This run uses the IHP SG13G2 PDK with a modified .lib file. The gates' delay, capacitance and power values were changed, so the results differ from those of the original IHP SG13G2. The other PDK files (.lef, .gds, wire RC) are unchanged.

## src/rtl/vpe_relu_ctrl.sv

```systemverilog
// vpe_relu_ctrl: sequencer that streams one vector command from the register file
// through the ReLU stage. It issues grant-gated RF reads, delays each accepted
// read by the RF latency to present a ReLU beat, and counts write-backs for completion.
module vpe_relu_ctrl #(
   parameter int RF_DEPTH = 32,
   parameter int IDX_W    = 5,
   parameter int LEN_W    = 6,
   parameter int RD_LAT   = 1
) (
   input  logic             clk,
   input  logic             rst,
   input  logic             cmd_valid,
   output logic             cmd_ready,
   input  logic [IDX_W-1:0] cmd_src_base,
   input  logic [IDX_W-1:0] cmd_dst_base,
   input  logic [LEN_W-1:0] cmd_len,
   input  logic             cmd_relu,
   input  logic [1:0]       cmd_mux,
   output logic             rf_rd_req,
   output logic [IDX_W-1:0] rf_rd_idx,
   input  logic             rf_rd_gnt,
   output logic             relu_data_v,
   output logic             relu_en,
   output logic [IDX_W-1:0] relu_rf_idx,
   output logic [1:0]       relu_rf_mux,
   input  logic             wb_v,
   output logic             busy,
   output logic             done,
   output logic             err_len
);

   // One extra bit so a full-depth command length is representable in the counters.
   localparam int CNT_W = LEN_W + 1;
   // RF_DEPTH is a power of two, so modulo reduces to a mask on the index sum.
   localparam logic [IDX_W-1:0] IDX_MASK = IDX_W'(RF_DEPTH - 1);

   typedef enum logic [1:0] {S_IDLE, S_ISSUE, S_DRAIN, S_DONE} state_t;

   state_t           state_q, state_d;
   logic [IDX_W-1:0] src_q, src_d;
   logic [IDX_W-1:0] dst_q, dst_d;
   logic [LEN_W-1:0] len_q, len_d;
   logic             relu_q, relu_d;
   logic [1:0]       mux_q, mux_d;
   logic             err_q, err_d;
   logic [CNT_W-1:0] issued_q, issued_d;
   logic [CNT_W-1:0] ret_q, ret_d;

   // Delay line: one slot per cycle of RF read latency, carrying beat valid and destination.
   logic [RD_LAT-1:0] dl_v_q, dl_v_d;
   logic [IDX_W-1:0]  dl_idx_q [RD_LAT];
   logic [IDX_W-1:0]  dl_idx_d [RD_LAT];

   logic             rd_fire;
   logic [CNT_W-1:0] len_ext;
   logic [CNT_W-1:0] ret_inc;
   logic [IDX_W-1:0] rd_idx;
   logic [IDX_W-1:0] wr_idx;

   assign len_ext = {1'b0, len_q};
   assign ret_inc = ret_q + CNT_W'(wb_v);
   assign rd_idx  = (src_q + issued_q[IDX_W-1:0]) & IDX_MASK;
   assign wr_idx  = (dst_q + issued_q[IDX_W-1:0]) & IDX_MASK;
   assign rd_fire = (state_q == S_ISSUE) && rf_rd_gnt;

   // Delay-line shift: stage 0 takes the read accepted this cycle, later stages follow.
   assign dl_v_d[0]   = rd_fire;
   assign dl_idx_d[0] = wr_idx;
   for (genvar gi = 1; gi < RD_LAT; gi++) begin : g_dly
      assign dl_v_d[gi]   = dl_v_q[gi-1];
      assign dl_idx_d[gi] = dl_idx_q[gi-1];
   end

   // Next-state and command/counter bookkeeping.
   always_comb begin
      state_d  = state_q;
      src_d    = src_q;
      dst_d    = dst_q;
      len_d    = len_q;
      relu_d   = relu_q;
      mux_d    = mux_q;
      err_d    = err_q;
      issued_d = issued_q;
      ret_d    = ret_q;
      case (state_q)
         S_IDLE: begin
            if (cmd_valid) begin
               src_d    = cmd_src_base;
               dst_d    = cmd_dst_base;
               len_d    = cmd_len;
               relu_d   = cmd_relu;
               mux_d    = cmd_mux;
               err_d    = (cmd_len == '0);
               issued_d = '0;
               ret_d    = '0;
               state_d  = (cmd_len == '0) ? S_DONE : S_ISSUE;
            end
         end
         S_ISSUE: begin
            if (wb_v) ret_d = ret_inc;
            if (rf_rd_gnt) begin
               issued_d = issued_q + CNT_W'(1);
               if (issued_q + CNT_W'(1) == len_ext) state_d = S_DRAIN;
            end
         end
         S_DRAIN: begin
            ret_d = ret_inc;
            if (ret_inc == len_ext) state_d = S_DONE;
         end
         S_DONE: begin
            state_d = S_IDLE;
         end
         default: begin
            state_d = S_IDLE;
         end
      endcase
   end

   // State, command and delay-line registers; reset drops any in-flight beats.
   always_ff @(posedge clk) begin
      if (rst) begin
         state_q  <= S_IDLE;
         src_q    <= '0;
         dst_q    <= '0;
         len_q    <= '0;
         relu_q   <= 1'b0;
         mux_q    <= '0;
         err_q    <= 1'b0;
         issued_q <= '0;
         ret_q    <= '0;
         dl_v_q   <= '0;
         for (int i = 0; i < RD_LAT; i++) dl_idx_q[i] <= '0;
      end else begin
         state_q  <= state_d;
         src_q    <= src_d;
         dst_q    <= dst_d;
         len_q    <= len_d;
         relu_q   <= relu_d;
         mux_q    <= mux_d;
         err_q    <= err_d;
         issued_q <= issued_d;
         ret_q    <= ret_d;
         dl_v_q   <= dl_v_d;
         for (int i = 0; i < RD_LAT; i++) dl_idx_q[i] <= dl_idx_d[i];
      end
   end

   assign cmd_ready   = (state_q == S_IDLE);
   assign busy        = (state_q != S_IDLE);
   assign done        = (state_q == S_DONE);
   assign err_len     = (state_q == S_DONE) && err_q;
   assign rf_rd_req   = (state_q == S_ISSUE);
   assign rf_rd_idx   = (state_q == S_ISSUE) ? rd_idx : '0;
   assign relu_data_v = dl_v_q[RD_LAT-1];
   assign relu_rf_idx = dl_idx_q[RD_LAT-1];
   assign relu_en     = busy && relu_q;
   assign relu_rf_mux = busy ? mux_q : 2'b00;

endmodule
```

## config.mk

```make
export PLATFORM = ihp-sg13g2
export DESIGN_NAME = vpe_relu_ctrl
export DESIGN_NICKNAME = d
export VERILOG_FILES = /design/src/rtl/vpe_relu_ctrl.sv
export SDC_FILE = /design/constraint.sdc
export NUM_CORES = 1
export LEC_CHECK = 0
export ABC_CLOCK_PERIOD_IN_PS = 1300
export BUFFER_PORTS_ARGS = -buffer_cell sg13g2_buf_1
export CORE_ASPECT_RATIO = 0.9
export CORE_MARGIN = 24
export CORE_UTILIZATION = 45
export CTS_CLUSTER_DIAMETER = 40
export DETAILED_ROUTE_END_ITERATION = 16
export LIB_FILES = /design/modified/sg13g2_stdcell_typ_1p20V_25C.lib
export PLACE_DENSITY = 0.79
export SLEW_MARGIN = 10
export SYNTH_ARGS = -nofsm -noshare
export SYNTH_HDL_FRONTEND = slang
export SYNTH_SLANG_ARGS = --single-unit
```

## constraint.sdc

```tcl
create_clock -name clk -period 1.3 [get_ports clk]
set_input_delay 0.13 -clock clk [delete_from_list [all_inputs] [get_ports clk]]
set_output_delay 0.13 -clock clk [all_outputs]
set_load 0.005 [all_outputs]
```

## ihp-sg13g2_excerpts/config.mk

```make
# Excerpt of ihp-sg13g2/config.mk
# A value set with ?= is a default, which the design's own settings replace.
export DONT_USE_CELLS += \
sg13g2_lgcp_1 \
sg13g2_sighold \
sg13g2_slgcp_1 \
sg13g2_dfrbp_2
export IO_PLACER_V ?= Metal2
export IO_PLACER_H ?= Metal3
export MIN_ROUTING_LAYER    ?= Metal2
export MAX_ROUTING_LAYER    ?= Metal5
```

## ihp-sg13g2_excerpts/tech.lef

```lef
# Excerpt of ihp-sg13g2/lef/sg13g2_tech.lef
LAYER Metal1
  TYPE ROUTING ;
  DIRECTION HORIZONTAL ;
  PITCH 0.42 ;
  WIDTH 0.16 ;
END Metal1
LAYER Metal2
  TYPE ROUTING ;
  DIRECTION VERTICAL ;
  PITCH 0.48 ;
  WIDTH 0.20 ;
END Metal2
LAYER Metal3
  TYPE ROUTING ;
  DIRECTION HORIZONTAL ;
  PITCH 0.42 ;
  WIDTH 0.20 ;
END Metal3
LAYER Metal4
  TYPE ROUTING ;
  DIRECTION VERTICAL ;
  PITCH 0.48 ;
  WIDTH 0.20 ;
END Metal4
LAYER Metal5
  TYPE ROUTING ;
  DIRECTION HORIZONTAL ;
  PITCH 0.42 ;
  WIDTH 0.20 ;
END Metal5
# Excerpt of ihp-sg13g2/lef/sg13g2_stdcell.lef
SITE CoreSite
  CLASS CORE ;
  SIZE 0.48 BY 3.78 ;
END CoreSite
```

## ihp-sg13g2_excerpts/setRC.tcl

```tcl
# Excerpt of ihp-sg13g2/setRC.tcl
# kohm/um and pF/um, for estimates until the routed wires are extracted.
set_layer_rc -layer Metal2 -resistance 2.53519E-03 -capacitance 1.69121E-04
set_layer_rc -layer Metal3 -resistance 1.54329E-03 -capacitance 1.82832E-04
set_layer_rc -layer Metal4 -resistance 6.31424E-04 -capacitance 1.66454E-04
set_layer_rc -layer Metal5 -resistance 6.84051E-04 -capacitance 8.57431E-05
set_wire_rc -signal -resistance 2.07259E-03 -capacitance 1.73072E-04
set_wire_rc -clock -resistance 2.48603E-03 -capacitance 1.44812E-04
```

## ihp-sg13g2_excerpts/modified/cells.lib

```liberty
/* modified .lib (not the original values) */
/* An excerpt, not the whole library; the values are the modified ones that the flow read. Cells:
   for some kinds of gate, the type with the most instances after synthesis of run 1. Some cells of
   the worst setup path after layout of run 1 are included. Delay tables are given for some arcs of
   that path, cut to the rows and columns near its slews and loads. Where several tables fit an
   arc's edges, the slowest sets its delay; tables that set no delay on this path are left out.
   Further tables are examples, with their first few index points only. Other cells, attributes and
   tables are omitted. */
/* /design/modified/sg13g2_stdcell_typ_1p20V_25C.lib (modified) */
library (sg13g2_stdcell_typ_1p20V_25C) {
  delay_model : table_lookup;
  capacitive_load_unit (1,pf);
  leakage_power_unit : "1pW";
  time_unit : "1ns";
  voltage_unit : "1V";
  nom_voltage : 1.2;
  power_lut_template (POWER_7x7ds1) {
    variable_1 : input_transition_time;
    variable_2 : total_output_net_capacitance;
  }
  lu_table_template (TIMING_DELAY_7x7ds1) {
    variable_1 : input_net_transition;
    variable_2 : total_output_net_capacitance;
  }
  power_lut_template (passive_POWER_7x1ds1) {
    variable_1 : input_transition_time;
  }
  cell (sg13g2_a21oi_1) {
    area : 9.072;
    cell_leakage_power : 157.978;
    pin (Y) {
      direction : "output";
      function : "!((A1*A2)+B1)";
      internal_power () {
        related_pin : "B1";
        rise_power (POWER_7x7ds1) {
          index_1 ("0.0186, 0.0966");
          index_2 ("0.001, 0.0234, 0.039");
          values ( \
            "0.00251345, 0.00301494, 0.00296867", \
            "0.00244683, 0.00273601, 0.00278984" \
          );
        }
      }
    }
    pin (A1) {
      direction : "input";
      capacitance : 0.00262211;
    }
    pin (A2) {
      direction : "input";
      capacitance : 0.00265306;
    }
    pin (B1) {
      direction : "input";
      capacitance : 0.00250411;
    }
  }
  cell (sg13g2_a221oi_1) {
    area : 14.5152;
    pin (Y) {
      direction : "output";
      function : "!((A1*A2)+(B1*B2)+C1)";
      timing () {
        related_pin : "C1";
        timing_sense : negative_unate;
        timing_type : combinational;
        when : "(!A1 * !A2 * B1 * !B2)";
        cell_rise (TIMING_DELAY_7x7ds1) {
          index_1 ("0.0186, 0.0966, 0.174");
          index_2 ("0.001, 0.0234, 0.039");
          values ( \
            "0.0663106, 0.248395, 0.37245", \
            "0.0972644, 0.283596, 0.408194", \
            "0.119128, 0.318549, 0.443021" \
          );
        }
      }
    }
    pin (A1) {
      direction : "input";
      capacitance : 0.0025809;
    }
    pin (A2) {
      direction : "input";
      capacitance : 0.00261215;
    }
    pin (B1) {
      direction : "input";
      capacitance : 0.00254434;
    }
    pin (B2) {
      direction : "input";
      capacitance : 0.00262791;
    }
    pin (C1) {
      direction : "input";
      capacitance : 0.00248463;
    }
  }
  cell (sg13g2_and2_1) {
    area : 9.072;
    cell_leakage_power : 126.601;
    pin (X) {
      direction : "output";
      function : "(A*B)";
      timing () {
        related_pin : "A";
        timing_sense : positive_unate;
        timing_type : combinational;
        cell_rise (TIMING_DELAY_7x7ds1) {
          index_1 ("0.0186, 0.0966");
          index_2 ("0.001, 0.0234");
          values ( \
            "0.0470712, 0.0959082", \
            "0.0699259, 0.119454" \
          );
        }
      }
    }
    pin (A) {
      direction : "input";
      capacitance : 0.00320363;
    }
    pin (B) {
      direction : "input";
      capacitance : 0.00319551;
    }
  }
  cell (sg13g2_buf_1) {
    area : 7.2576;
    cell_leakage_power : 158.856;
    pin (X) {
      direction : "output";
      function : "A";
    }
    pin (A) {
      direction : "input";
      capacitance : 0.00199178;
    }
  }
  cell (sg13g2_buf_8) {
    area : 23.5872;
    pin (X) {
      direction : "output";
      function : "A";
      timing () {
        related_pin : "A";
        timing_sense : positive_unate;
        timing_type : combinational;
        cell_fall (TIMING_DELAY_7x7ds1) {
          index_1 ("0.0186, 0.0966");
          index_2 ("0.001, 0.1872, 0.312");
          values ( \
            "0.0567367, 0.115726, 0.147872", \
            "0.0901782, 0.150256, 0.182456" \
          );
        }
      }
    }
    pin (A) {
      direction : "input";
      capacitance : 0.00753789;
    }
  }
  cell (sg13g2_dfrbpq_1) {
    area : 48.9888;
    cell_leakage_power : 495.201;
    pin (Q) {
      direction : "output";
      function : "IQ";
    }
    pin (CLK) {
      direction : "input";
      capacitance : 0.00240962;
      internal_power () {
        rise_power (passive_POWER_7x1ds1) {
          index_1 ("0.0186, 0.0966, 0.174");
          values ( \
            "0.0134771, 0.0130058, 0.013038" \
          );
        }
      }
    }
    pin (D) {
      direction : "input";
      capacitance : 0.00123507;
    }
    pin (RESET_B) {
      direction : "input";
      capacitance : 0.00442539;
    }
    ff (IQ,IQN) {
      clear : "RESET_B'";
      clocked_on : "CLK";
      next_state : "D";
    }
  }
  cell (sg13g2_dfrbpq_2) {
    area : 50.8032;
    pin (Q) {
      direction : "output";
      function : "IQ";
      timing () {
        related_pin : "CLK";
        timing_sense : non_unate;
        timing_type : rising_edge;
        cell_fall (TIMING_DELAY_7x7ds1) {
          index_1 ("0.0186, 0.0966");
          index_2 ("0.001, 0.0468");
          values ( \
            "0.183476, 0.252086", \
            "0.22481, 0.293341" \
          );
        }
      }
    }
    pin (CLK) {
      direction : "input";
      capacitance : 0.00241778;
    }
    pin (D) {
      direction : "input";
      capacitance : 0.00123825;
    }
    pin (RESET_B) {
      direction : "input";
      capacitance : 0.00446373;
    }
    ff (IQ,IQN) {
      clear : "RESET_B'";
      clocked_on : "CLK";
      next_state : "D";
    }
  }
  cell (sg13g2_inv_1) {
    area : 5.4432;
    cell_leakage_power : 54.8128;
    pin (Y) {
      direction : "output";
      function : "!(A)";
      timing () {
        related_pin : "A";
        timing_sense : negative_unate;
        timing_type : combinational;
        cell_rise (TIMING_DELAY_7x7ds1) {
          index_1 ("0.0186, 0.0966");
          index_2 ("0.001, 0.0234, 0.039");
          values ( \
            "0.0242663, 0.100178, 0.151202", \
            "0.0470034, 0.150307, 0.203364" \
          );
        }
      }
    }
    pin (A) {
      direction : "input";
      capacitance : 0.0031542;
    }
  }
  cell (sg13g2_mux2_1) {
    area : 18.144;
    cell_leakage_power : 352.265;
    pin (X) {
      direction : "output";
      function : "(!S*A0)+(S*A1)";
      timing () {
        related_pin : "A0";
        timing_sense : positive_unate;
        timing_type : combinational;
        cell_rise (TIMING_DELAY_7x7ds1) {
          index_1 ("0.0186, 0.0966");
          index_2 ("0.001, 0.0234");
          values ( \
            "0.0964255, 0.182619", \
            "0.13977, 0.226369" \
          );
        }
      }
    }
    pin (A0) {
      direction : "input";
      capacitance : 0.00280836;
    }
    pin (A1) {
      direction : "input";
      capacitance : 0.00291346;
    }
    pin (S) {
      direction : "input";
      capacitance : 0.00510081;
    }
  }
  cell (sg13g2_nand2_1) {
    area : 7.2576;
    cell_leakage_power : 59.3093;
    pin (Y) {
      direction : "output";
      function : "!(A*B)";
      timing () {
        related_pin : "A";
        timing_sense : negative_unate;
        timing_type : combinational;
        cell_rise (TIMING_DELAY_7x7ds1) {
          index_1 ("0.0186, 0.0966");
          index_2 ("0.001, 0.0234");
          values ( \
            "0.0306693, 0.117261", \
            "0.0590026, 0.174843" \
          );
        }
      }
      internal_power () {
        related_pin : "B";
        rise_power (POWER_7x7ds1) {
          index_1 ("0.0186, 0.0966, 0.174");
          index_2 ("0.001, 0.0234, 0.039");
          values ( \
            "0.00201406, 0.00216639, 0.00214091", \
            "0.00185655, 0.00202584, 0.0020312", \
            "0.00197667, 0.00196217, 0.00200048" \
          );
        }
      }
    }
    pin (A) {
      direction : "input";
      capacitance : 0.00349198;
    }
    pin (B) {
      direction : "input";
      capacitance : 0.00360353;
    }
  }
  cell (sg13g2_nor2_1) {
    area : 7.2576;
    cell_leakage_power : 82.9235;
    pin (Y) {
      direction : "output";
      function : "!(A+B)";
    }
    pin (A) {
      direction : "input";
      capacitance : 0.0040137;
    }
    pin (B) {
      direction : "input";
      capacitance : 0.00385316;
    }
  }
  cell (sg13g2_nor3_2) {
    area : 16.3296;
    pin (Y) {
      direction : "output";
      function : "!(A+B+C)";
      timing () {
        related_pin : "C";
        timing_sense : negative_unate;
        timing_type : combinational;
        cell_fall (TIMING_DELAY_7x7ds1) {
          index_1 ("0.0186, 0.0966");
          index_2 ("0.001, 0.0468");
          values ( \
            "0.0227924, 0.0780404", \
            "0.0451261, 0.126319" \
          );
        }
      }
    }
    pin (A) {
      direction : "input";
      capacitance : 0.00760279;
    }
    pin (B) {
      direction : "input";
      capacitance : 0.00759238;
    }
    pin (C) {
      direction : "input";
      capacitance : 0.00735484;
    }
  }
  cell (sg13g2_o21ai_1) {
    area : 9.072;
    cell_leakage_power : 103.845;
    pin (Y) {
      direction : "output";
      function : "!((A1+A2)*B1)";
      timing () {
        related_pin : "A1";
        timing_sense : negative_unate;
        timing_type : combinational;
        cell_rise (TIMING_DELAY_7x7ds1) {
          index_1 ("0.0186, 0.0966");
          index_2 ("0.001, 0.0234");
          values ( \
            "0.05481, 0.183374", \
            "0.0781856, 0.209946" \
          );
        }
      }
    }
    pin (A1) {
      direction : "input";
      capacitance : 0.00370871;
    }
    pin (A2) {
      direction : "input";
      capacitance : 0.00367466;
    }
    pin (B1) {
      direction : "input";
      capacitance : 0.00353059;
    }
  }
  cell (sg13g2_or3_1) {
    area : 12.7008;
    cell_leakage_power : 185.323;
    pin (X) {
      direction : "output";
      function : "(A+B+C)";
      timing () {
        related_pin : "A";
        timing_sense : positive_unate;
        timing_type : combinational;
        cell_rise (TIMING_DELAY_7x7ds1) {
          index_1 ("0.0186, 0.0966, 0.174");
          index_2 ("0.001, 0.0234, 0.039");
          values ( \
            "0.0484173, 0.0991478, 0.13193", \
            "0.0790815, 0.130108, 0.16286", \
            "0.0999292, 0.151774, 0.184499" \
          );
        }
      }
    }
    pin (A) {
      direction : "input";
      capacitance : 0.00230886;
    }
    pin (B) {
      direction : "input";
      capacitance : 0.00224959;
    }
    pin (C) {
      direction : "input";
      capacitance : 0.00213874;
    }
  }
  cell (sg13g2_tiehi) {
    area : 7.2576;
    cell_leakage_power : 76.0666;
    pin (L_HI) {
      direction : "output";
      function : "1";
    }
  }
  cell (sg13g2_xnor2_1) {
    area : 14.5152;
    cell_leakage_power : 198.662;
    pin (Y) {
      direction : "output";
      function : "!(A^B)";
      timing () {
        related_pin : "B";
        timing_sense : positive_unate;
        timing_type : combinational;
        when : "A";
        cell_fall (TIMING_DELAY_7x7ds1) {
          index_1 ("0.0186, 0.0966, 0.174");
          index_2 ("0.001, 0.0234");
          values ( \
            "0.0863279, 0.195828", \
            "0.12475, 0.237145", \
            "0.149698, 0.263482" \
          );
        }
      }
    }
    pin (A) {
      direction : "input";
      capacitance : 0.00685858;
    }
    pin (B) {
      direction : "input";
      capacitance : 0.00620774;
    }
  }
}
```

# results with the modified .lib
======== Yosys cells after proc, flatten, opt, wreduce, memory -nomap -nowiden ========
Memories as Yosys holds them, arrays and structs flattened.
Cells that the tools add are included.
storage, ports and cells
  ROM bits ................................ 0
  output and inout bits ................... 19
  memory bits (writable) .................. 5
  bits in latches ......................... 0
  register bits ........................... 37
  memories kept ........................... 1
memory list
  memory    words  bits a word  rd ports  clocked after memory_dff  wr ports  line  RTL
  dl_idx_q  1      5            1         0                         1         51    logic [IDX_W-1:0] dl_idx_q [RD_LAT];
cells by class
  equal/unequal tests ..................... 10
  $add $sub $neg .......................... 4
  reductions and logical operators ........ 13
  div/mod/pow operators ................... 0
  multiplexer cells ....................... 18
  shift operators ......................... 0
  $mul .................................... 0
  $lt $le $gt $ge ......................... 0
  bitwise logic cells ..................... 0
operators with widths
  operator                                       number
  2-to-1 mux 7 bit                               3
  case mux 7 bit (3 select lines)                1
  == test 7 x 6 -> 1 bit                         2
  case mux 7 bit (2 select lines)                1
  2-to-1 mux 2 bit                               6
  adder 5 bit                                    2
  2-to-1 mux 5 bit                               2
  case mux 2 bit (4 select lines)                1
  adder 7 x 1 -> 7 bit                           1
  adder 7 x 1 -> 7 bit, second input constant    1
  logical NOT 6 bit                              1
  != test 2 x 1 -> 1 bit, second input constant  3
  AND reduction 3 bit                            2
  OR reduction 5 bit                             1
  == test 2 bit, second input constant           2
  2-to-1 mux 1 bit                               4
  != test 2 bit, second input constant           2
  AND reduction 4 bit                            1
  nonzero test 2 bit                             2
  logical AND 1 bit                              3
  nonzero test 3 bit                             1
  == test 2 x 1 -> 1 bit, second input constant  1
  logical NOT 2 bit                              1
  AND reduction 2 bit                            1

======== Depth between registers and ports, before layout ========
Gate-level depths: netlist of run 1.
  depth after elaboration ................. 5
  mapped depth ............................ 8
  gate-level depth less buffers ........... 8

======== Worst setup path after synthesis of run 1 ========
No wires, ideal clock.
  path kind ............................... register to register
  start ................................... register issued_q[2]
  end ..................................... register state_q[1]
  arrival time ............................ 1220 ps
  stages on the path, launching flop included .. 8
  setup slack ............................. -56 ps
  path buffers ............................ 1
  data required time ...................... 1164 ps
  cell sequence ........................... dfrbpq_1 > buf_16 > nand3_1 > nor4_1 > nor3_1 > a221oi_1 > nand3_1 > o21ai_1
between the ends
  cells in the longest elaborated chain, start to end .. 4
RTL lines
  item                              line  RTL
  start, declared                   46    logic [CNT_W-1:0] issued_q, issued_d;
  start signal, assigned            141   issued_q <= issued_d;
  adder 7 x 1 -> 7 bit              103   if (issued_q + CNT_W'(1) == len_ext) state_d = S_DRAIN;
  == test 7 x 6 -> 1 bit            103
  != test 2 x 1 -> 1 bit (no line)  --
  AND reduction 4 bit (no line)     --
  end signal, assigned              134   state_q <= state_d;
  end, declared                     39    state_t state_q, state_d;
No other way between the ends.
A chain may end at the register's enable or synchronous reset.

======== Worst setup path after layout of run 1 ========
  start ................................... register issued_q[0]
  end ..................................... output port rf_rd_idx[4]
between the ends
  cells in the longest elaborated chain, start to end .. 2
RTL lines
  item              line  RTL
  adder 5 bit       62    assign rd_idx = (src_q + issued_q[IDX_W-1:0]) & IDX_MASK;
  2-to-1 mux 5 bit  153   assign rf_rd_idx = (state_q == S_ISSUE) ? rd_idx : '0;
  end, declared     20    output logic [IDX_W-1:0] rf_rd_idx,
No other way between the ends.

======== Use of the excerpt's cells after synthesis of run 1 ========
instances and area
  cell type         number  area (um^2)
  nand2_1           51      370.1
  dfrbpq_1          42      2057.5
  nor2_1            40      290.3
  a21oi_1           39      353.8
  xnor2_1           21      304.8
  o21ai_1           16      145.2
  buf_1             15      108.9
  inv_1             12      65.3
  mux2_1            5       90.7
  and2_1            5       45.4
  a221oi_1          3       43.5
  or3_1             3       38.1
  tiehi             1       7.3
  other types (17)  74      819.9
  total             327     4740.8

======== Worst setup path after layout of run 1, arc by arc ========
Loads are pin plus wire capacitance. Wire resistance can move a delay away from a plain table lookup.
start of the path
  path kind ............................... register to output
  launch clock arrival .................... 0.2014 ns
arcs
  cell type  pins    edge in and out  input wire delay (ns)  input slew (ns)  fanout  load (pF)  cell delay (ns)
  dfrbpq_2   CLK->Q  rise->fall       0.0000                 0.0451           2       0.0152     0.2187
  buf_8      A->X    fall->fall       0.0002                 0.0399           3       0.0125     0.0695
  a22oi_1    A1->Y   fall->rise       0.0001                 0.0189           3       0.0183     0.1695
  buf_2      A->X    rise->rise       0.0002                 0.2026           1       0.0170     0.1347
  nor3_2     C->Y    rise->fall       0.0003                 0.0457           2       0.0104     0.0437
  a221oi_1   C1->Y   fall->rise       0.0001                 0.0470           1       0.0058     0.1168
  nor2_1     A->Y    rise->fall       0.0001                 0.1538           1       0.0086     0.0955
  xnor2_1    B->Y    fall->fall       0.0001                 0.0625           1       0.0057     0.1312
  nor2_1     A->Y    fall->rise       0.0000                 0.0708           1       0.0051     0.0860
  buf_2      A->X    rise->rise       0.0000                 0.0787           1       0.0088     0.0873
end of the path
  arrival time ............................ 1.3558 ns
  data required time ...................... 1.1700 ns
  setup slack ............................. -0.1858 ns

# results with the modified .lib
==> results of run 1 <==
synthesized netlist by cell type:
master	n	area, um2
a22oi_1	6	65.1
nor2_1	40	290
and3_1	4	50.8
a21oi_1	39	354
xor2_1	7	102
tiehi	1	7.26
dfrbpq_1	42	2060
or3_1	3	38.1
xnor2_1	21	305
nor3_1	8	72.6
nor2b_1	12	109
and2_1	5	45.4
nand3_1	6	54.4
nand2_1	51	370
nand2_2	2	21.8
a221oi_1	3	43.5
nand2b_1	2	18.1
inv_2	1	7.26
buf_2	5	45.4
o21ai_1	16	145
nor4_1	8	87.1
or4_1	1	14.5
mux2_1	5	90.7
a21o_1	3	38.1
or2_1	1	9.07
inv_1	12	65.3
buf_16	1	45.4
nand3b_1	2	25.4
buf_1	15	109
nand4_1	5	54.4
cell type report:
type | instances | area [um2] | share of cell area (%)
clock buffer | 15 | 185 | 3.03
timing repair buffer | 120 | 976 | 16.0
inverter | 13 | 81.6 | 1.34
tie | 42 | 305 | 5.00
sequential | 42 | 2070 | 33.9
multi-input combinational | 250 | 2490 | 40.7
logic make-up (layout without fill, tap and decap cells):
family                 Yosys count  count (layout)  share of synthesized area (%)
AND/OR/NAND/NOR                150             150                           26.6
multiplexers                     5               5                           1.91
AO/OA/AOI/OAI                   67              67                           13.6
buffers and inverters           34             148                           5.74
flip-flops                      42              42                           43.4
XOR/XNOR                        28              28                           8.57
other                            1              42                          0.153
final timing paths:
kind	startpoint	endpoint	slack [ns]	cells past startpoint
setup / recovery	issued_q[0]$_SDFFE_PP0P_	rf_rd_idx[4]	-0.19	9
hold / removal	cmd_dst_base[0]	dst_q[0]$_SDFFE_PP0P_	0.11	3
setup reg to reg	issued_q[1]$_SDFFE_PP0P_	state_q[0]$_SDFFE_PP0P_	-0.16	11
hold reg to reg	relu_q$_SDFFE_PP0P_	relu_q$_SDFFE_PP0P_	0.35	2
per-stage QoR:
step                hold slack [ns]  worst slack, ns
floorplan                     0.251           0.0130
global placement              0.313           0.0396
detailed placement            0.315          -0.0610
CTS                          0.0953          -0.0656
global route                 0.0871           -0.274
finish                        0.106           -0.186
worst min-delay path: stages:
cell and delay [ns]:
buf_1 0.05, nand2_1 0.04, a21oi_1 0.05
per-layer routing:
layer   global-route usage [%]  routed length (um)
Metal2                    14.9                5550
Metal3                    9.64                4480
Metal4                   0.572                 640
Metal5                       0                  13
sequential cells by signal, summed over array words and instances, names as in the netlist:
signal / flops
mux_q: 2
relu_data_v: 1
relu_q: 1
dl_idx_q: 5
state_q: 2
ret_q: 7
len_q: 6
err_q: 1
issued_q: 7
dst_q: 5
src_q: 5
power breakdown:
part | switching [mW] | internal, mW
Combinational | 0.194 | 0.175
Clock | 0.293 | 0.455
Sequential | 0.0349 | 2.21
Total | 0.521 | 2.84
what timing repair did:
action                                 in CTS  in global routing
gates resized for setup                    13                 25
pin swaps                                   6                 19
setup buffers                              11                 20
setup endpoints to repair                   4                 35
endpoints found under the hold margin       0                  0
==> metrics, run 1 <==
status finished with violations; failing checks setup timing; utilization after layout 59.8%; Initial DRC Count 226; CTS Sinks 42; Wirelength per Cell 22.2 um; worst vdd ir 0.00686 V; cts hold-fix bufs 0; max-slew violations 0; crit-path leading delay family buffers and inverters; critical path type reg2out; fin cells 482; Achievable Freq 673 MHz; WP buf/inv 3; # fillers 555; total wire length 10.7 mm; Inst Count DP 438; Worst slew margin 90.8%; pwr dens 551 nW/um2; Mapped Area 4740 um2; CTS H-tree lvls 3; fin crit share 114%; FP Rows 25; Tapcells 0; Setup TNS -0.653 ns; post-route ant nets 0; global-route wire length before repair 15.9 mm; commonest non-fill, non-tap cell in the layout buf_1; critical-path cell list buf_8, a22oi_1, buf_2, nor3_2, a221oi_1, nor2_1, xnor2_1, nor2_1, buf_2; Initial Util 46.5%; yosys warns 1; Tot GR Track Use 6.14%; Mapped Cells 327; Clock Latency Late Sink 0.20 ns; design area 6100 um2; Antenna Cells 0; Clock Skews 0.0104 ns; routability cong. 0.503; I/O Buffers 42; post-layout min period 1.49 ns; TritonCTS clock tree done; fin nets 502; grt total ovfl 0; Worst EP arrival 1.36 ns; clock tree buffer depth 2; Max stage delay on crit path 0.22 ns; synthesis-stage register bit count 42; overall power 3.36 mW; largest net degree at the start of global routing 9; Die H 145 um; P_leak 360 nW; width of the die 156 um; Critical Path Fanout Max 3; Syn Area/Cell 14.5 um2; Die Outline Area 22,700 um2; setup slack after layout -0.186 ns; number of global-route vias before repair 2,610; max-fanout violation count 0; TritonRoute pass-1 iters 4; Post-DP Area 5530 um2; CTS Buf Count 9; share of post-route cells with drive strength above 1 12.4%; DP HPWL 7.69 mm; CP endpoint kind output port; endpoints failing setup 5; initial antenna violation count 0; slowest CP cell dfrbpq_2; Hold Crit Class in2reg; root buffer cell buf_4; CP required 1.17 ns; Synth-to-Final Area Change 28.7%; most frequent cells in the layout 100 x buf_1, 48 x nand2_1, 42 x tiehi, 38 x a21oi_1, 37 x dfrbpq_1; Final Hold Viols 0; RSZ-0062 raised after global routing true; via count 2,717; clock slew at reported path FFs 0.05 ns; DRC 0; DR vias/cell 5.64; crit start category flip-flop; max_cap viols 0; Cell variety after synth 30; Seq/Total Area, Yosys 43.4%; Core ar. 10,200 um2; io pins 43; Slew @ Worst Pin 0.232 ns
No activity file was read; power rests on OpenSTA's default activity.
==> run 2, diff against run 1 <==
--- a/config.mk
+++ b/config.mk
@@ -13,6 +13,7 @@
 export CTS_CLUSTER_DIAMETER = 40
 export DETAILED_ROUTE_END_ITERATION = 16
 export LIB_FILES = /design/modified/sg13g2_stdcell_typ_1p20V_25C.lib
+export MAX_ROUTING_LAYER = Metal4
 export PLACE_DENSITY = 0.79
 export SLEW_MARGIN = 10
 export SYNTH_ARGS = -nofsm -noshare
# results with the modified .lib
==> run 2 against run 1 <==
  * The flow still finishes with violations (setup timing)
  * Final cell count is the same
  * Critical path type is now reg2reg
  * Clock skew shrank 0.0023 ns
  * Core utilization is 0.053 points lower
  * Global-route usage up 2.4 points
  * Combinational power barely moved
==> metrics, run 2 (same netlist as run 1, synthesis figures left out) <==
status finished with violations; failing checks setup timing; P_leak 361 nW; number of global-route vias before repair 2,627; overall power 3.35 mW; fin crit share 113%; Antenna Cells 0; initial antenna violation count 0; fin nets 502; Final Hold Viols 0; FP Rows 25; most frequent cells in the layout 100 x buf_1, 49 x nand2_1, 42 x tiehi, 38 x a21oi_1, 37 x dfrbpq_1; Top Registers issued_q: 7 flops, ret_q: 7 flops, len_q: 6 flops; TritonCTS clock tree done; max-fanout violation count 0; I/O Buffers 42; Tot GR Track Use 8.50%; TritonRoute pass-1 iters 5; commonest non-fill, non-tap cell in the layout buf_1; Wirelength per Cell 21.6 um; Core ar. 10,200 um2; DP HPWL 7.69 mm; CP required 1.37 ns; RSZ-0062 raised after global routing true; crit start category flip-flop; endpoints failing setup 6; width of the die 156 um; Worst EP arrival 1.54 ns; root buffer cell buf_4; CTS Sinks 42; critical path type reg2reg; Tapcells 0; CTS Buf Count 9; CP endpoint kind flip-flop; global-route wire length before repair 15.9 mm; worst vdd ir 0.00635 V; cts hold-fix bufs 0; grt total ovfl 0; routability cong. 0.616; Synth-to-Final Area Change 28.5%; share of post-route cells with drive strength above 1 12.4%; total wire length 10.4 mm; clock slew at reported path FFs 0.04 ns; Clock Skews 0.00803 ns; DRC 0; Worst slew margin 90.7%; DR vias/cell 5.52; io pins 43; largest net degree at the start of global routing 9; post-route ant nets 0; Initial DRC Count 202; max_cap viols 0; clock tree buffer depth 2; setup slack after layout -0.167 ns; Die Outline Area 22,700 um2; post-layout min period 1.47 ns; Slew @ Worst Pin 0.233 ns; Initial Util 46.5%; Critical Path Fanout Max 5; Achievable Freq 682 MHz; Setup WS pre-CTS -0.0610 ns; Hold Crit Class in2reg; via count 2,662; Clock Latency Late Sink 0.20 ns; max-slew violations 0; pwr dens 550 nW/um2; CTS H-tree lvls 3; Die H 145 um
## run 2: cell count changes in the layout (fill, tap and decap cells not counted)
cell,delta
nor2_1,-1
nor2_2,+1
nand2_2,-1
buf_4,-1
buf_2,+1
nand2_1,+1
## run 2: layout make-up
cell class,instances,area [um2]
repair buffers,120,971
multi-input cells,250,2490
flip-flops and latches,42,2070
clock buffers,15,185
fillers,553,4110
inverters,13,81.6
tie cells,42,305
## run 2: worst max-delay path: stages, from the launching register on
cell and delay (ns):
dfrbpq_2 0.22, buf_1 0.08, buf_1 0.07, buf_2 0.07, nand3_1 0.10, buf_2 0.11, nor4_2 0.14, nor3_1 0.08
a221oi_1 0.19, buf_1 0.11, o21ai_1 0.05, a21o_1 0.13
## run 2: power breakdown
group | internal, mW | total (mW) | switching [mW]
sequential | 2.21 | 2.24 | 0.0351
clock | 0.455 | 0.744 | 0.289
combinational | 0.176 | 0.366 | 0.190
total | 2.84 | 3.35 | 0.514
## run 2: metal layers
layer	GRT usage [%]	routed length, um	part of all wire, %
Metal4	0.552	717	6.9
Metal3	9.53	4450	43
Metal5	-	0	0
Metal2	15.2	5230	50
## run 2: repair_timing
action	4_1_cts	5_1_grt
gates resized for setup	13	24
setup endpoints to repair	4	35
pin swaps	6	19
setup buffers	11	20
## run 2: path summary, 6_finish.rpt
path / slack [ns] / cells past startpoint / start / endpoint
setup / recovery: -0.17 / 11 / issued_q[1]$_SDFFE_PP0P_ / state_q[0]$_SDFFE_PP0P_
hold / removal: 0.11 / 3 / cmd_dst_base[0] / dst_q[0]$_SDFFE_PP0P_
setup reg to reg: -0.17 / 11 / issued_q[1]$_SDFFE_PP0P_ / state_q[0]$_SDFFE_PP0P_
hold reg to reg: 0.35 / 2 / relu_q$_SDFFE_PP0P_ / relu_q$_SDFFE_PP0P_
## run 2: through the flow
stage | utilization (%) | hold slack (ns) | cells | TNS [ns] | instance area, um2
final | 59.7 | 0.107 | 482 | -0.492 | 6090
after detailed placement | 54.2 | 0.315 | 438 | -0.0797 | 5530
after global routing | 59.7 | 0.0869 | 482 | -1.03 | 6090
after global placement | 54.2 | 0.313 | 438 | 0 | 5530
after CTS | 57.4 | 0.0953 | 464 | -0.168 | 5860
after floorplan | - | 0.251 | 368 | 0 | 5040
==> run 3, diff against run 2 <==
--- a/config.mk
+++ b/config.mk
@@ -5,6 +5,7 @@
 export SDC_FILE = /design/constraint.sdc
 export NUM_CORES = 1
 export LEC_CHECK = 0
+export ABC_AREA = 1
 export ABC_CLOCK_PERIOD_IN_PS = 1300
 export BUFFER_PORTS_ARGS = -buffer_cell sg13g2_buf_1
 export CORE_ASPECT_RATIO = 0.9
# results with the modified .lib
==> run 3 against run 2 <==
  * The run still ends with setup timing unresolved
  * Clock power down 2%
  * Non-clock buffer count decreased by 41
  * Worst setup slack better by 0.11 ns
  * Global-route usage fell by 0.068 points
  * Synthesized cell count fell by 1.2%
  * Clock skew fell by 0.0043 ns
  * Flip-flop and latch count unchanged
  * Die area is 2.5% lower
  * Count of clock-buffer cells in the layout stayed put
  * Hold slack better by 0.014 ns
  * Combinational power increased to 3.3 times the previous value
  * Maximum frequency rose by 7.8%
  * Critical path type is now reg2out
  * Largest power group unchanged
==> metrics, run 3 <==
fin cells 445; Cell variety after synth 31; setup slack after layout -0.0616 ns; Initial DRC Count 218; commonest non-fill, non-tap cell in the layout buf_1; Metal3 wire length 4.04 mm; max-fanout violation count 0; endpoints failing setup 3; post-layout min period 1.36 ns; DR vias/cell 5.41; ys flop type dfrbpq_1; switching part of the total power 23.3%; via count 2,406; Tapcells 0; Inst Count DP 415; global-route wire length before repair 15.2 mm; synth top area cells dfrbpq_1 45%, nor2_1 9.1%, o21ai_1 8.7%; DRC 0; most frequent cells in the layout 66 x buf_1, 53 x nor2_1, 44 x o21ai_1, 42 x tiehi, 40 x a21oi_1; combinational power share 26.0%; Seq/Total Area, Yosys 45.0%; Wirelength per Cell 20.8 um; CTS H-tree lvls 3; fin nets 465; DP HPWL 7.35 mm; Achievable Freq 734 MHz; max_cap viols 0; Final Hold Viols 0; io pins 43; clock network fraction of total power 15.9%; Synth-to-Final Area Change 20.0%; utilization after layout 57.0%; largest net degree at the start of global routing 9; status finished with violations; top post-synthesis cells by count 57 x nor2_1, 44 x o21ai_1, 42 x dfrbpq_1; Clock Skews 0.00370 ns; fin crit share 105%; Mapped Area 4570 um2; yosys warns 1; failing checks setup timing; Metal4 WL 376 um; width of the die 154 um; Initial Util 47.5%; CP required 1.17 ns; CTS Sinks 42; P_int 3.52 mW; clock slew at reported path FFs 0.04 ns; grt total ovfl 0; Core ar. 9620 um2; TritonCTS clock tree done; P_sw 1.07 mW; P_leak 353 nW; FP Rows 24; CTS Buf Count 9; Die H 144 um; routability cong. 0.628; critical path type reg2out; total wire length 9.27 mm; # fillers 542; Clock Latency Late Sink 0.19 ns; Hold Crit Class in2reg; RSZ-0062 raised after global routing true; number of global-route vias before repair 2,495; Syn Area/Cell 14.1 um2; Antenna Cells 0; count leader, synth nor2_1; TritonRoute pass-1 iters 4; CP endpoint kind output port; pwr dens 837 nW/um2; I/O Buffers 42; Die Outline Area 22,100 um2; crit start category flip-flop; max-slew violations 0; synthesis-stage register bit count 42; Top Registers issued_q: 7 flops, ret_q: 7 flops, len_q: 6 flops; clock tree buffer depth 2; Tot GR Track Use 8.44%; share of post-route cells with drive strength above 1 11.5%; Worst EP arrival 1.23 ns; area share of the largest cell type after synthesis 45.0%; Worst slew margin 88.5%; root buffer cell buf_4; dominant cell type by area after synthesis dfrbpq_1; post-route ant nets 0; Slew @ Worst Pin 0.289 ns; Mapped Cells 323; WL Metal2 4.85 mm; worst vdd ir 0.00984 V; initial antenna violation count 0; Critical Path Fanout Max 2; sequential share of power 58.1%
## run 3: cell types whose count changed in the layout (fill, tap and decap cells not counted), sizes merged, moves of 6 or more
cell	delta
and2	+9
nand2	-32
nor4	-8
buf	-41
o21ai	+28
inv	+28
nor2b	-8
and3	+6
nor2	+22
xnor2	-16
## run 3: final cells by class
| cell class | count | area (um2) | area share, % |
|---|---|---|---|
| Multi-Input combinational cell | 226 | 2100 | 38.2 |
| Sequential cell | 42 | 2060 | 37.7 |
| Timing Repair Buffer | 79 | 597 | 10.9 |
| Tie cell | 42 | 305 | 5.56 |
| Inverter | 41 | 234 | 4.27 |
| Clock buffer | 15 | 185 | 3.38 |
## run 3: power by group through the flow
stage | Sequential, mW | Clock (mW) | Combinational, mW
floorplan | 2.65 | 0 | 0.805
global placement | 2.69 | 0 | 1.08
detailed placement | 2.69 | 0 | 1.11
CTS | 2.66 | 0.750 | 1.17
global route | 2.68 | 0.806 | 1.34
finish | 2.66 | 0.730 | 1.19
## run 3: worst max-delay path, cell delays in order (launching register included)
cell	delay [ns]
dfrbpq_2	0.21
xor2_1	0.18
nand2_2	0.10
o21ai_1	0.06
o21ai_1	0.09
nor2_1	0.09
a21oi_2	0.06
nor2b_1	0.10
nor3_2	0.07
buf_2	0.08
## run 3: final timing paths
check	start	to	slack (ns)	cells after the start
max reg2reg	issued_q[1]$_SDFFE_PP0P_	state_q[0]$_SDFFE_PP0P_	-0.01	11
min reg2reg	mux_q[0]$_SDFFE_PP0P_	mux_q[0]$_SDFFE_PP0P_	0.34	2
min	cmd_dst_base[3]	dst_q[3]$_SDFFE_PP0P_	0.12	3
max	issued_q[1]$_SDFFE_PP0P_	rf_rd_idx[4]	-0.06	9
## run 3: through the flow
stage / instance area [um2] / TNS, ns / power [mW] / hold WS (ns) / worst slack, ns
after floorplan: 4870 / 0 / 3.46 / 0.258 / 0.175
after global placement: 5140 / 0 / 3.77 / 0.312 / 0.0563
after detailed placement: 5140 / -0.0270 / 3.80 / 0.317 / -0.0270
after CTS: 5470 / -0.188 / 4.58 / 0.105 / -0.0770
after global routing: 5480 / -0.646 / 4.82 / 0.0947 / -0.195
final: 5480 / -0.0736 / 4.59 / 0.121 / -0.0616
## run 3: routing by layer
metal	vias up	part of all wire (%)	global-route usage, %
Metal1	1279	-	-
Metal2	1066	52	15.2
Metal3	61	44	9.46
Metal4	0	4.1	0.318
Metal5	-	0	-
## run 3: logic make-up (layout without fill, tap and decap cells)
kind of cell    count (synthesis)  after routing  synth area share [%]
simple gates                  124            124                  23.6
compound gates                 91             91                  18.5
other cells                     1             42                 0.159
xor+xnor                       11             11                  3.49
buf+inv                        54            135                  9.25
flops                          42             42                  45.0
## run 3: timing repair
item,CTS,global route
pin swaps,7,6
resized for setup,6,13
gates cloned,0,0
hold buffers,0,0
endpoints found under the setup margin,4,11
setup buffers,20,4
